## src/rtl/multicycle_control_pkg.sv

```systemverilog
// Shared definitions for the multicycle control FSM: state encoding, opcode
// constants, ALU operation / operand-B select encodings and the datapath
// control bundle. The ALU control decoder imports the same alu_op_e values.
package multicycle_control_pkg;

  localparam int unsigned OPC_W   = 7;
  localparam int unsigned STATE_W = 4;

  typedef enum logic [STATE_W-1:0] {
    ST_FETCH     = 4'd0,
    ST_DECODE    = 4'd1,
    ST_MEM_ADDR  = 4'd2,
    ST_MEM_READ  = 4'd3,
    ST_MEM_WB    = 4'd4,
    ST_MEM_WRITE = 4'd5,
    ST_EXECUTE   = 4'd6,
    ST_ALU_WB    = 4'd7,
    ST_BRANCH    = 4'd8
  } state_e;

  localparam logic [OPC_W-1:0] OPC_LOAD   = 7'b0000011;
  localparam logic [OPC_W-1:0] OPC_STORE  = 7'b0100011;
  localparam logic [OPC_W-1:0] OPC_RTYPE  = 7'b0110011;
  localparam logic [OPC_W-1:0] OPC_BRANCH = 7'b1100011;

  typedef enum logic [1:0] {
    ALU_OP_ADD   = 2'b00,
    ALU_OP_SUB   = 2'b01,
    ALU_OP_FUNCT = 2'b10
  } alu_op_e;

  typedef enum logic [1:0] {
    SRC_B_REG     = 2'b00,
    SRC_B_FOUR    = 2'b01,
    SRC_B_IMM     = 2'b10,
    SRC_B_IMM_SH1 = 2'b11
  } alu_src_b_e;

  // Datapath control bundle driven by the output decoder.
  typedef struct packed {
    logic       pc_write;
    logic       pc_write_cond;
    logic       ir_write;
    logic       mem_read;
    logic       mem_write;
    logic       reg_write;
    logic       i_or_d;
    logic       mem_to_reg;
    logic       alu_src_a;
    logic       pc_source;
    alu_src_b_e alu_src_b;
    alu_op_e    alu_op;
    logic       illegal_op;
  } ctrl_t;

  // True for the opcodes this controller knows how to sequence.
  function automatic logic opc_is_legal(input logic [OPC_W-1:0] opc);
    return (opc == OPC_LOAD) || (opc == OPC_STORE) ||
           (opc == OPC_RTYPE) || (opc == OPC_BRANCH);
  endfunction

endpackage

```

## src/rtl/multicycle_control.sv

```systemverilog
// Multicycle RISC-V style control unit (Moore FSM) with retired-instruction
// counter.
//
// Ports:
//   clk, rst           rising-edge clock, synchronous active-high reset
//   opcode[6:0]        instruction[6:0] from the instruction register
//   mem_ready          memory access complete this cycle
//   pc_write .. pc_source, alu_src_b[1:0], alu_op[1:0]   datapath controls
//   illegal_op         one-cycle pulse in DECODE on an unsupported opcode
//   state[3:0]         current state encoding (debug)
//   retired[CNT_W-1:0] completed-instruction count, wraps
//
// Build option: define MULTICYCLE_CTRL_MEM_WAIT_EN to honour mem_ready in
// FETCH / MEM_READ / MEM_WRITE. Without it, mem_ready is ignored and each
// memory state lasts exactly one cycle.
module multicycle_control
  import multicycle_control_pkg::*;
#(
  parameter int unsigned CNT_W = 32
) (
  input  logic             clk,
  input  logic             rst,
  input  logic [6:0]       opcode,
  input  logic             mem_ready,
  output logic             pc_write,
  output logic             pc_write_cond,
  output logic             ir_write,
  output logic             mem_read,
  output logic             mem_write,
  output logic             reg_write,
  output logic             i_or_d,
  output logic             mem_to_reg,
  output logic             alu_src_a,
  output logic             pc_source,
  output logic [1:0]       alu_src_b,
  output logic [1:0]       alu_op,
  output logic             illegal_op,
  output logic [3:0]       state,
  output logic [CNT_W-1:0] retired
);

  state_e           state_q, state_d;
  logic [CNT_W-1:0] retired_q;
  logic             retire;
  logic             mem_rdy;
  ctrl_t            ctrl;

  // Effective memory handshake; without wait support the port stays on the
  // interface but is forced ready.
`ifdef MULTICYCLE_CTRL_MEM_WAIT_EN
  assign mem_rdy = mem_ready;
`else
  assign mem_rdy = mem_ready | 1'b1;
`endif

  // State register and retired-instruction counter.
  always_ff @(posedge clk) begin
    if (rst) begin
      state_q   <= ST_FETCH;
      retired_q <= '0;
    end else begin
      state_q <= state_d;
      if (retire) begin
        retired_q <= retired_q + CNT_W'(1);
      end
    end
  end

  // Next-state logic; retire marks a completing return to FETCH.
  always_comb begin
    state_d = state_q;
    retire  = 1'b0;
    case (state_q)
      ST_FETCH: begin
        if (mem_rdy) state_d = ST_DECODE;
      end
      ST_DECODE: begin
        case (opcode)
          OPC_LOAD, OPC_STORE: state_d = ST_MEM_ADDR;
          OPC_RTYPE:           state_d = ST_EXECUTE;
          OPC_BRANCH:          state_d = ST_BRANCH;
          default:             state_d = ST_FETCH;
        endcase
      end
      ST_MEM_ADDR: begin
        state_d = (opcode == OPC_LOAD) ? ST_MEM_READ : ST_MEM_WRITE;
      end
      ST_MEM_READ: begin
        if (mem_rdy) state_d = ST_MEM_WB;
      end
      ST_MEM_WB: begin
        state_d = ST_FETCH;
        retire  = 1'b1;
      end
      ST_MEM_WRITE: begin
        if (mem_rdy) begin
          state_d = ST_FETCH;
          retire  = 1'b1;
        end
      end
      ST_EXECUTE: begin
        state_d = ST_ALU_WB;
      end
      ST_ALU_WB, ST_BRANCH: begin
        state_d = ST_FETCH;
        retire  = 1'b1;
      end
      default: begin
        state_d = ST_FETCH;
      end
    endcase
  end

  // Output decode from the current state; only the FETCH write strobes look
  // at mem_ready and only DECODE looks at the opcode.
  always_comb begin
    ctrl = '0;
    case (state_q)
      ST_FETCH: begin
        ctrl.mem_read  = 1'b1;
        ctrl.alu_src_b = SRC_B_FOUR;
        ctrl.alu_op    = ALU_OP_ADD;
        ctrl.ir_write  = mem_rdy;
        ctrl.pc_write  = mem_rdy;
      end
      ST_DECODE: begin
        ctrl.alu_src_b  = SRC_B_IMM_SH1;
        ctrl.alu_op     = ALU_OP_ADD;
        ctrl.illegal_op = ~opc_is_legal(opcode);
      end
      ST_MEM_ADDR: begin
        ctrl.alu_src_a = 1'b1;
        ctrl.alu_src_b = SRC_B_IMM;
        ctrl.alu_op    = ALU_OP_ADD;
      end
      ST_MEM_READ: begin
        ctrl.mem_read = 1'b1;
        ctrl.i_or_d   = 1'b1;
      end
      ST_MEM_WB: begin
        ctrl.reg_write  = 1'b1;
        ctrl.mem_to_reg = 1'b1;
      end
      ST_MEM_WRITE: begin
        ctrl.mem_write = 1'b1;
        ctrl.i_or_d    = 1'b1;
      end
      ST_EXECUTE: begin
        ctrl.alu_src_a = 1'b1;
        ctrl.alu_src_b = SRC_B_REG;
        ctrl.alu_op    = ALU_OP_FUNCT;
      end
      ST_ALU_WB: begin
        ctrl.reg_write = 1'b1;
      end
      ST_BRANCH: begin
        ctrl.alu_src_a     = 1'b1;
        ctrl.alu_src_b     = SRC_B_REG;
        ctrl.alu_op        = ALU_OP_SUB;
        ctrl.pc_write_cond = 1'b1;
        ctrl.pc_source     = 1'b1;
      end
      default: begin
        ctrl = '0;
      end
    endcase
  end

  assign pc_write      = ctrl.pc_write;
  assign pc_write_cond = ctrl.pc_write_cond;
  assign ir_write      = ctrl.ir_write;
  assign mem_read      = ctrl.mem_read;
  assign mem_write     = ctrl.mem_write;
  assign reg_write     = ctrl.reg_write;
  assign i_or_d        = ctrl.i_or_d;
  assign mem_to_reg    = ctrl.mem_to_reg;
  assign alu_src_a     = ctrl.alu_src_a;
  assign pc_source     = ctrl.pc_source;
  assign alu_src_b     = ctrl.alu_src_b;
  assign alu_op        = ctrl.alu_op;
  assign illegal_op    = ctrl.illegal_op;
  assign state         = state_q;
  assign retired       = retired_q;

endmodule

```

## config.mk

```make
export PLATFORM = asap7
export DESIGN_NAME = multicycle_control
export DESIGN_NICKNAME = d
export VERILOG_FILES = /design/src/rtl/multicycle_control_pkg.sv /design/src/rtl/multicycle_control.sv
export SDC_FILE = /design/constraint.sdc
export NUM_CORES = 1
export LEC_CHECK = 0
export BUFFER_PORTS_ARGS = -buffer_cell BUFx2_ASAP7_75t_R
export CELL_PAD_IN_SITES_DETAIL_PLACEMENT = 0
export CELL_PAD_IN_SITES_GLOBAL_PLACEMENT = 1
export CORE_MARGIN = 0.5
export CORE_UTILIZATION = 30
export CORNER = TC
export CTS_BUF_LIST = BUFx8_ASAP7_75t_R
export CTS_CLUSTER_SIZE = 25
export DETAILED_ROUTE_END_ITERATION = 7
export PLACE_DENSITY = 0.69
export SLEW_MARGIN = 20
export SYNTH_ARGS = -nofsm -noshare
export SYNTH_HDL_FRONTEND = slang
export SYNTH_SLANG_ARGS = --single-unit
```

## constraint.sdc

```tcl
# times in ps, capacitances in fF
create_clock -name clk -period 880 [get_ports clk]
set_input_delay 132 -clock clk [delete_from_list [all_inputs] [get_ports clk]]
set_output_delay 132 -clock clk [all_outputs]
set_load 2 [all_outputs]
```

# Word-level counts from Yosys, hierarchy flattened
# Cells that the tools add are included.
# totals
register_bits,36
output_inout_bits,51
wordCells,40
in_bits,10
# op_classes
bitwise_logic,1
mux,14
n_reduce_logical,10
n_addsub,1
eq_ne,12
# op_table
operator,n
4-bit one-hot mux with 5 select lines,2
32-bit by 1-bit adder with 32-bit output (second input constant),1
4-bit by 3-bit equality test with 1-bit output (second input constant),4
7-bit by 6-bit equality test with 1-bit output (second input constant),2
4-bit one-hot mux with 3 select lines,1
1-bit 2-to-1 mux,10
4-bit by 2-bit equality test with 1-bit output (second input constant),2
2-bit OR reduction,4
7-bit by 2-bit equality test with 1-bit output (second input constant),1
7-bit equality test (second input constant),1
4-bit by 1-bit equality test with 1-bit output (second input constant),1
4-bit equality test (second input constant),1
4-bit logical NOT,1
4-bit OR reduction,1
1-bit logical OR,3
3-bit 2-to-1 mux,1
3-bit OR reduction,1
1-bit inverter,1

# Longest topological paths before layout
# Gate-level depths: netlist of run 1.
# depth
depth_word,6
depth_mapped,9
ltp_nobuf,6

# Worst setup path before layout of run 1
# Ideal clock, no wire load.
# synth_path
path_type,input-to-output
startpoint,in opcode[0]
endpoint,out illegal_op
path_stages,3
arrival_time_ps,217.8
slack_ps,530.2
t_required_ps,748.0
n_path_buf,0
cell_sequence,INVx1 OR4x1 OA211x2
# synth_via
elab_chain_cells,6
elab_cells_between_ends,9
cone_classes,eq/ne (4); mux (1); bitwise (1); reduce/logical (3)
# synth_rtl
element,line_no,source
start: declaration,multicycle_control.sv:23,"input logic [6:0] opcode,"
7-bit by 2-bit equality test with 1-bit output or 7-bit by 6-bit equality test with 1-bit output (tied branches),multicycle_control_pkg.sv:58,return (opc == OPC_LOAD) || (opc == OPC_STORE) ||
1-bit logical OR (2 in series),multicycle_control_pkg.sv:58,
1-bit logical OR (*),multicycle_control_pkg.sv:59,(opc == OPC_RTYPE) || (opc == OPC_BRANCH);
1-bit inverter (*),multicycle_control.sv:129,ctrl.illegal_op = ~opc_is_legal(opcode);
1-bit 2-to-1 mux (*),multicycle_control.sv:118,case (state_q)
end: declaration,multicycle_control.sv:37,"output logic illegal_op,"
# Mark *: on every way between the ends. The rest lies on a longest branch, timed or not.

# Worst setup path in the final report of run 1
# Ends and elaborated chain as after synthesis.

==> results of run 1 <==
==> state kept, by name (all words and copies together), names as in the netlist <==
| name | count |
|---|---|
| retired | 32 |
| state | 4 |
==> routing by layer <==
layer  vias up  share of wire, %
M1         908                 -
M2        1098                44
M3          99                45
M4          20               8.2
M5           0               2.5
M6           0                 0
M7           -                 0
==> power groups by stage <==
stage / Clock, mW / Sequential [mW] / Combinational [mW]
finish: 0.0408 / 0.0490 / 0.00454
detailed placement: 0 / 0.0505 / 0.00456
CTS: 0.0415 / 0.0490 / 0.00459
global route: 0.0432 / 0.0489 / 0.00478
floorplan: 0 / 0.0505 / 0.00301
global placement: 0 / 0.0505 / 0.00458
==> path summary, 6_finish.rpt <==
kind | end | startpoint | depth (start not counted) | slack [ps]
setup / recovery | illegal_op | opcode[0] | 5 | 491
hold / removal | retired[31] | retired[31] | 2 | 70
setup reg to reg | retired[23] | state[3] | 6 | 499
hold reg to reg | retired[31] | retired[31] | 2 | 70
==> cell families after synthesis <==
group,Yosys count,synth area share (%)
adder cells (fa/ha/maj),1,0.438
flip-flops,36,35.1
buffers and inverters,61,10.7
AND/OR/NAND/NOR,107,33.8
AO/OA/AOI/OAI,16,5.85
XOR/XNOR,26,14.2
==> placed cells by master, fill, tap and decap left out, types with 6 or more instances in the layout <==
master	n
BUFx2	59
INVx1	44
DFFHQNx1	36
AND2x2	27
OR4x1	21
XNOR2x2	20
OR3x1	18
AND3x1	15
OR5x1	10
OAI21x1	6
BUFx8	6
==> layout make-up <==
class	instances	area share, %
Clock buffer	6	2.90
Clock inverter	2	0.322
Inverter	44	5.31
Multi-Input combinational cell	150	44.8
Sequential cell	36	29.0
Tap cell	72	5.80
Timing Repair Buffer	59	11.9
==> worst reg2reg max path, stage delays in order (launching register included) <==
cell,delay (ps)
DFFHQNx1,81
INVx1,26
AND4x1,53
OAI21x1,75
OR4x1,82
XNOR2x2,36
AND2x2,19
==> metrics.cfg, run 1 <==
[placement]
place_worst_setup_slack_ps=492
dp_hpwl_microns=406
dpl.cell_count=361
place_area_sq_um=35.1
portBuffers=59
place_congestion=0.529

[power]
p_leak_nw=36.8
power_density_nw_per_um2=2600
seqPwrFrac_pct=51.9
p_total_mw=0.0943
p_comb_share_pct=4.8
swShare_pct=21.0
clkPwrFrac_pct=43.3
vdd_drop_max_mv=0.766
power.net_switching_mw=0.0198
p_int_mw=0.0745

[floorplanning]
rows=36
io_pins=61
coreArea_sq_um=96.6
die_h_microns=11.0
start_util_pct=31.0
die-area_sq_um=121
die_w_microns=11.0

[sta]
maxSlewViolCount=0
layout_min_cycle_time_ps=389
finalHoldWorstSlack_ps=69.7
setup_tns_ps=0
timing.final.crit_share_pct=44.2
fin_worst_skew_ps=2.24
maxSlewHeadroom_pct=31.8
tightestPinTransition_ps=218
finalWorstSetupSlack_ps=491
hold_viol=0
setup_viol=0
fmax_mhz=2570
rsz0062_at_grt=false

[synth]
synth_area_leaders=DFFHQNx1 35%, XNOR2x2 11%, AND2x2 7.9%, OR4x1 7.2%, INVx1 6.4%
async_flop_share_pct=0
synthTopCellsByCount=44 x INVx1, 36 x DFFHQNx1, 27 x AND2x2, 21 x OR4x1, 20 x XNOR2x2
synth_largest_area_cell=DFFHQNx1
synth_area_per_cell_sq_um=0.121
post-synth-top-count-cell=INVx1
synth_cell_types=24
synthFlopType=DFFHQNx1
synthCells=247
syn_nets=257
yosysTopAreaCellShare_pct=35.1
ys_seq_elements=36
synth_sequential_area_ratio_pct=35.1
syn-cell-area_sq_um=29.9
yosys_warnings=1

[clock_tree]
cts_root_buf=BUFx8
ctsResizeCount=0
cts.path.max_buffers=2
tritoncts=built
postCtsHoldBufs=0
post_cts.repair.setup_buffers=0
cts_made_buffers=5
cts.clk_slew.worst_paths_ps=15
cts_sinks=36
clk_latency_ps=47
cts_htree_levels=2

[flow_run]
cap_violations=0

[grt]
grt_overflow=0
grt_use_total_pct=5.81
grt_pass1_wl_microns=935
grt_util_m2_pct=13.6
grt_pass1_vias=2125
m4_usage_pct=2.62
grt_max_degree=34
grt.m3_usage_pct=10.6
top_usage_layer=M2

[setup_path]
worstPathCellList=BUFx2 -> INVx1 -> OR4x1 -> OA211x2 -> BUFx2
critical_path.max_stage_delay_ps=47
crit_required_ps=748
cp-start-kind=input port
crit_buf_inv=3
cp_slowest_cell=OR4x1
cp.arrival_ps=257
cpMostUsedCell=BUFx2
critPathKind=input port to output port
path_delay_family=simple AND/OR/NAND/NOR gates
end_kind=output port
crit_fanout=4

[detailed_routing]
viasPerCell=5.76
wl_m2_microns=246
antenna_left=0
drt_iter0_drc=46
wl_m3_microns=250
wirelength_microns=558
drt_drc_violations_left=0
post_drt_wl_per_cell_microns=1.51
num_vias=2125
wl_m4_microns=46
dr.pass1.iters=3

[hold_path]
holdCritPathClass=flip-flop to flip-flop

[cells_and_area]
fin_area_sq_um=36.2
final-seq-area_sq_um=10.5
num-fill-cells=511
layout.nets=306
drive_above_1_share_pct=42.4
syn_to_final_growth_pct=21.0
multi_input_area_sq_um=16.2
diodes=0
final_core_util_pct=37.5
instances_no_fill=369

[status]
outcome=finished, final reports clean

No activity file was read; power rests on OpenSTA's default activity.
==> run 2, diff against run 1 <==
==> constraint.sdc (replaced) <==
# times in ps, capacitances in fF
create_clock -name clk -period 390 [get_ports clk]
set_input_delay 58.5 -clock clk [delete_from_list [all_inputs] [get_ports clk]]
set_output_delay 58.5 -clock clk [all_outputs]
set_load 2 [all_outputs]
==> run 2 against run 1 <==
  * Critical path depth rose by 1
  * Worst hold slack worse by 46 ps
  * Sequential cell count is the same
  * Sequential power is 120% higher
  * Final cell count up 1.9%
  * Wire length is 1.8% higher
  * Clock skew increased by 0.34 ps
  * Highest routed layer unchanged
  * Worst setup slack lost 440 ps
  * Cell area grew 2.2%
  * Clock-buffer cell count grew 1
==> metrics.cfg, run 2 (synthesis results as in run 1) <==
[power]
p_leak_nw=38.5  ; +4.8%
power_density_nw_per_um2=5990  ; +130%
vdd_drop_max_mv=2.62  ; +240%
p_total_mw=0.222  ; +130%

[cells_and_area]
instances_no_fill=376  ; +1.9%
syn_to_final_growth_pct=23.7
layout.nets=313  ; +2.3%
drive_above_1_share_pct=43.8  ; +1.3 points
final-seq-area_sq_um=10.5  ; unchanged
diodes=0  ; unchanged
final_common_cell=BUFx2
final_cell_mix=59 x BUFx2, 44 x INVx1, 36 x DFFHQNx1
multi_input_area_sq_um=16.2  ; unchanged
num-fill-cells=513  ; +0.39%
largest_reg_flops=32  ; unchanged
final_core_util_pct=38.3  ; +0.83 points

[floorplanning]
rows=36  ; unchanged
start_util_pct=31.0  ; unchanged
die-area_sq_um=121  ; unchanged
die_w_microns=11.0  ; unchanged
die_h_microns=11.0  ; unchanged
io_pins=61  ; unchanged
coreArea_sq_um=96.6  ; unchanged

[clock_tree]
cts_sinks=36  ; unchanged
tritoncts=built
cts_root_buf=BUFx8
cts.path.max_buffers=2  ; unchanged
post_cts.repair.setup_buffers=0  ; unchanged
cts_htree_levels=2  ; unchanged
ctsResizeCount=0  ; unchanged
cts.clk_slew.worst_paths_ps=16  ; about the same
cts_made_buffers=5  ; unchanged
postCtsHoldBufs=0  ; unchanged
clk_latency_ps=48  ; about the same

[setup_path]
path_delay_family=simple AND/OR/NAND/NOR gates
crit_fanout=7  ; +3
critPathKind=flip-flop to flip-flop
cp-start-kind=flip-flop
cpMostUsedCell=OR5x1
critical_path.max_stage_delay_ps=73  ; +27 ps
cp_slowest_cell=OR5x1
end_kind=flip-flop
worst_r2r_startpoint=retired[6]
crit_start=retired[6]
crit_required_ps=426  ; -322 ps
worstPathCellList=OR4x1 -> OR3x1 -> OR5x1 -> OR5x1 -> XNOR2x1 -> AND2x4
crit_buf_inv=0  ; -3
cp.arrival_ps=374  ; +117 ps

[detailed_routing]
wl_m3_microns=252  ; +0.80%
antenna_left=0  ; unchanged
drt_drc_violations_left=0  ; unchanged
num_vias=2226  ; +4.8%
drt_iter0_drc=40  ; -13%
post_drt_wl_per_cell_microns=1.51  ; -0.10%
wl_m4_microns=50  ; +8.7%
wirelength_microns=568  ; +1.8%
dr.pass1.iters=2  ; -1
wl_m2_microns=249  ; +1.2%
viasPerCell=5.92  ; +2.8%

[sta]
fin_worst_skew_ps=2.58  ; +0.340 ps
rsz0062_at_grt=false
maxSlewHeadroom_pct=75.5  ; +44 points
layout_min_cycle_time_ps=338
fmax_mhz=2960
tightestPinTransition_ps=78.5  ; -140 ps
setup_viol=0  ; unchanged
finalHoldWorstSlack_ps=24.0  ; -45.8 ps
timing.final.crit_share_pct=86.7
hold_viol=0  ; unchanged
maxSlewViolCount=0  ; unchanged
setup_tns_ps=0  ; unchanged

[grt]
grt_pass1_vias=2238  ; +5.3%
grt_overflow=0  ; unchanged
grt_pass1_wl_microns=950  ; +1.6%
grt_max_degree=32  ; -5.9%
grt_use_total_pct=5.95  ; +0.14 points

[placement]
dpl.cell_count=368  ; +1.9%
dp_hpwl_microns=424  ; +4.3%
place_congestion=0.525  ; -0.74%
portBuffers=59  ; unchanged

[hold_path]
holdCritPathClass=input port to flip-flop
hp-start=rst

[flow_run]
cap_violations=0  ; unchanged

[status]
outcome=finished, final reports clean

-- run 2: cell count changes in the layout (fill, tap and decap cells not counted), sizes merged --
cell | previous run | this run
BUF | 65 | 73
INV | 46 | 45
-- run 2: final timing paths --
check           endpoint  depth (start not counted)  slack, ps
min reg2reg  retired[31]                          2         69
max          retired[26]                          6         52
min          retired[20]                          2         24
max reg2reg  retired[26]                          6         52
-- run 2: per-layer routing --
metal	GRT usage (%)	vias to the layer above	share of wire (%)
M7	0	-	0
M6	0	0	0
M5	1.71	0	2.6
M4	2.55	21	8.8
M3	11.3	113	44
M2	13.6	1169	44
M1	-	923	-
-- run 2: cell type report --
type	instances	share of cell area, %
multi-input combinational	150	43.8
clock inverter	1	0.197
inverter	44	5.20
sequential	36	28.4
tap	72	5.67
timing repair buffer	66	13.4
clock buffer	7	3.31
-- run 2: worst reg2reg max path, stage delays in order, from the launching register on --
cell	delay (ps)
DFFHQNx1	60
OR4x1	54
OR3x1	43
OR5x1	74
OR5x1	59
XNOR2x1	16
AND2x4	20
-- run 2: metrics by stage --
| stage | setup WS [ps] | instance area [sq um] |
|---|---|---|
| 2_1_floorplan | 65.4 | 29.9 |
| 3_3_place_gp | 55.0 | 35.7 |
| 3_5_place_dp | 52.9 | 35.7 |
| 4_1_cts | 53.1 | 37.0 |
| 5_1_grt | 44.6 | 37.0 |
| 6_report | 51.9 | 37.0 |
-- run 2: where the power goes --
group | internal, mW | switching, mW
registers | 0.110 | 0.000501
logic | 0.00484 | 0.00569
clock network | 0.0617 | 0.0389
==> run 3, diff against run 2 <==
--- a/config.mk
+++ b/config.mk
@@ -9,12 +9,12 @@
 export CELL_PAD_IN_SITES_DETAIL_PLACEMENT = 0
 export CELL_PAD_IN_SITES_GLOBAL_PLACEMENT = 1
 export CORE_MARGIN = 0.5
-export CORE_UTILIZATION = 30
+export CORE_UTILIZATION = 42
 export CORNER = TC
 export CTS_BUF_LIST = BUFx8_ASAP7_75t_R
 export CTS_CLUSTER_SIZE = 25
 export DETAILED_ROUTE_END_ITERATION = 7
-export PLACE_DENSITY = 0.69
+export PLACE_DENSITY = 0.89
 export SLEW_MARGIN = 20
 export SYNTH_ARGS = -nofsm -noshare
 export SYNTH_HDL_FRONTEND = slang
==> run 3 against run 2 <==
  * Wire length fell by 8.1%
  * Largest power group unchanged
  * Critical endpoint unchanged
  * Worst setup slack improved by 3.1 ps
  * Highest routed layer unchanged
  * Clock power fell by 8%
  * Critical path type unchanged
==> metrics.cfg, run 3 (synthesis results as in run 1) <==
[placement]
portBuffers=59  ; unchanged
place_area_sq_um=35.4  ; -0.98%
dpl.cell_count=358  ; -2.7%
dp_hpwl_microns=392  ; -7.5%
place_congestion=0.534  ; +1.7%

[setup_path]
crit_fanout=7  ; unchanged
reg2regPathDepth=6  ; unchanged
critPathKind=flip-flop to flip-flop
cp.arrival_ps=371  ; -3 ps
crit_required_ps=426  ; about the same
cp-start-kind=flip-flop
end_kind=flip-flop

[sta]
maxSlewHeadroom_pct=65.7  ; -9.8 points
fmax_mhz=2980  ; +0.93%
hold_viol=0  ; unchanged
layout_min_cycle_time_ps=335  ; -3.10 ps
setup_tns_ps=0  ; unchanged
fin_worst_skew_ps=2.17  ; -0.404 ps
tightestPinTransition_ps=110  ; +31.3 ps
setup_viol=0  ; unchanged
rsz0062_at_grt=false
timing.final.crit_share_pct=85.9  ; -0.79 points
maxSlewViolCount=0  ; unchanged

[clock_tree]
cts_root_buf=BUFx8
cts.path.max_buffers=2  ; unchanged
postCtsHoldBufs=0  ; unchanged
clk_latency_ps=47  ; about the same
tritoncts=built
cts_htree_levels=2  ; unchanged
cts_sinks=36  ; unchanged
post_cts.repair.setup_buffers=0  ; unchanged
cts.clk_slew.worst_paths_ps=15  ; about the same
cts_made_buffers=5  ; unchanged
ctsResizeCount=0  ; unchanged

[power]
vdd_drop_max_mv=1.65  ; -37%
power_density_nw_per_um2=5840  ; -2.4%
p_total_mw=0.214  ; -3.6%
p_leak_nw=38.1  ; -1.0%

[detailed_routing]
wirelength_microns=522  ; -8.1%
dr.pass1.iters=2  ; unchanged
antenna_left=0  ; unchanged
top_layer=M5
drt_iter0_drc=37  ; -7.5%
wl_m4_microns=44  ; -12%
wl_m2_microns=206  ; -17%
num_vias=2193  ; -1.5%
drt_drc_violations_left=0  ; unchanged
post_drt_wl_per_cell_microns=1.43  ; -5.6%
wl_m3_microns=249  ; -1.2%
viasPerCell=5.99  ; +1.2%

[grt]
grt_pass1_vias=2066  ; -7.7%
grt_use_total_pct=7.61  ; +1.7 points
grt_overflow=0  ; unchanged
grt_max_degree=33  ; +3.1%
grt_pass1_wl_microns=875  ; -7.9%

[cells_and_area]
final_cell_mix=59 x BUFx2, 45 x INVx1, 36 x DFFHQNx1
layout.nets=313  ; unchanged
instances_no_fill=366  ; -2.7%
final_core_util_pct=52.2  ; +14 points
diodes=0  ; unchanged
final_common_cell=BUFx2
syn_to_final_growth_pct=22.1
drive_above_1_share_pct=43.4  ; -0.33 points
fin_area_sq_um=36.6  ; -1.3%
largest_reg_flops=32  ; unchanged

[flow_run]
cap_violations=0  ; unchanged

[floorplanning]
rows=31  ; -14%
io_pins=61  ; unchanged
die_h_microns=9.44  ; -14%
coreArea_sq_um=70.1  ; -27%
die-area_sq_um=89.2  ; -26%
start_util_pct=42.7  ; +12 points
die_w_microns=9.44  ; -14%

[hold_path]
min_path_cells=2  ; unchanged
holdCritPathClass=input port to flip-flop

[status]
outcome=finished, final reports clean

-- run 3: cell types whose count changed in the layout (fill, tap and decap cells not counted), sizes merged --
| cell | before | now |
|---|---|---|
| BUF | 73 | 72 |
| INV | 45 | 46 |
-- run 3: layer usage --
layer | vias to the layer above | global-route usage [%]
M6 | 0 | 0
M2 | 1119 | 17.1
M1 | 922 | -
M7 | - | 0
M4 | 33 | 2.88
M5 | 0 | 2.94
M3 | 119 | 14.4
-- run 3: path summary, 6_finish.rpt --
path / from / end / slack [ps]
min: rst / retired[20] / 24
max reg2reg: retired[6] / retired[26] / 55
max: retired[6] / retired[26] / 55
min reg2reg: retired[31] / retired[31] / 71
-- run 3: worst max-delay path: stages, from the launching register on --
cell and delay [ps]:
DFFHQNx1 61, OR4x1 54, OR3x1 41, OR5x1 71, OR5x1 58, XNOR2x1 16, AND2x4 20
-- run 3: power breakdown --
group / switching [mW] / internal, mW
sequential: 0.000475 / 0.110
clock: 0.0388 / 0.0538
combinational: 0.00565 / 0.00485
-- run 3: per-stage QoR --
step	worst slack, ps	hold slack [ps]
after floorplan	65.4	55.6
after global placement	55.6	68.8
after detailed placement	54.1	70.2
after CTS	54.2	24.8
after global routing	42.6	26.1
final	55.0	24.1
-- run 3: cell type report --
class	instances	area [sq um]
fillers	407	33.5
multi-input cells	150	16.2
flip-flops and latches	36	10.5
repair buffers	66	4.91
inverters	44	1.92
well taps	62	1.81
clock buffers	6	1.05
clock inverters	2	0.131
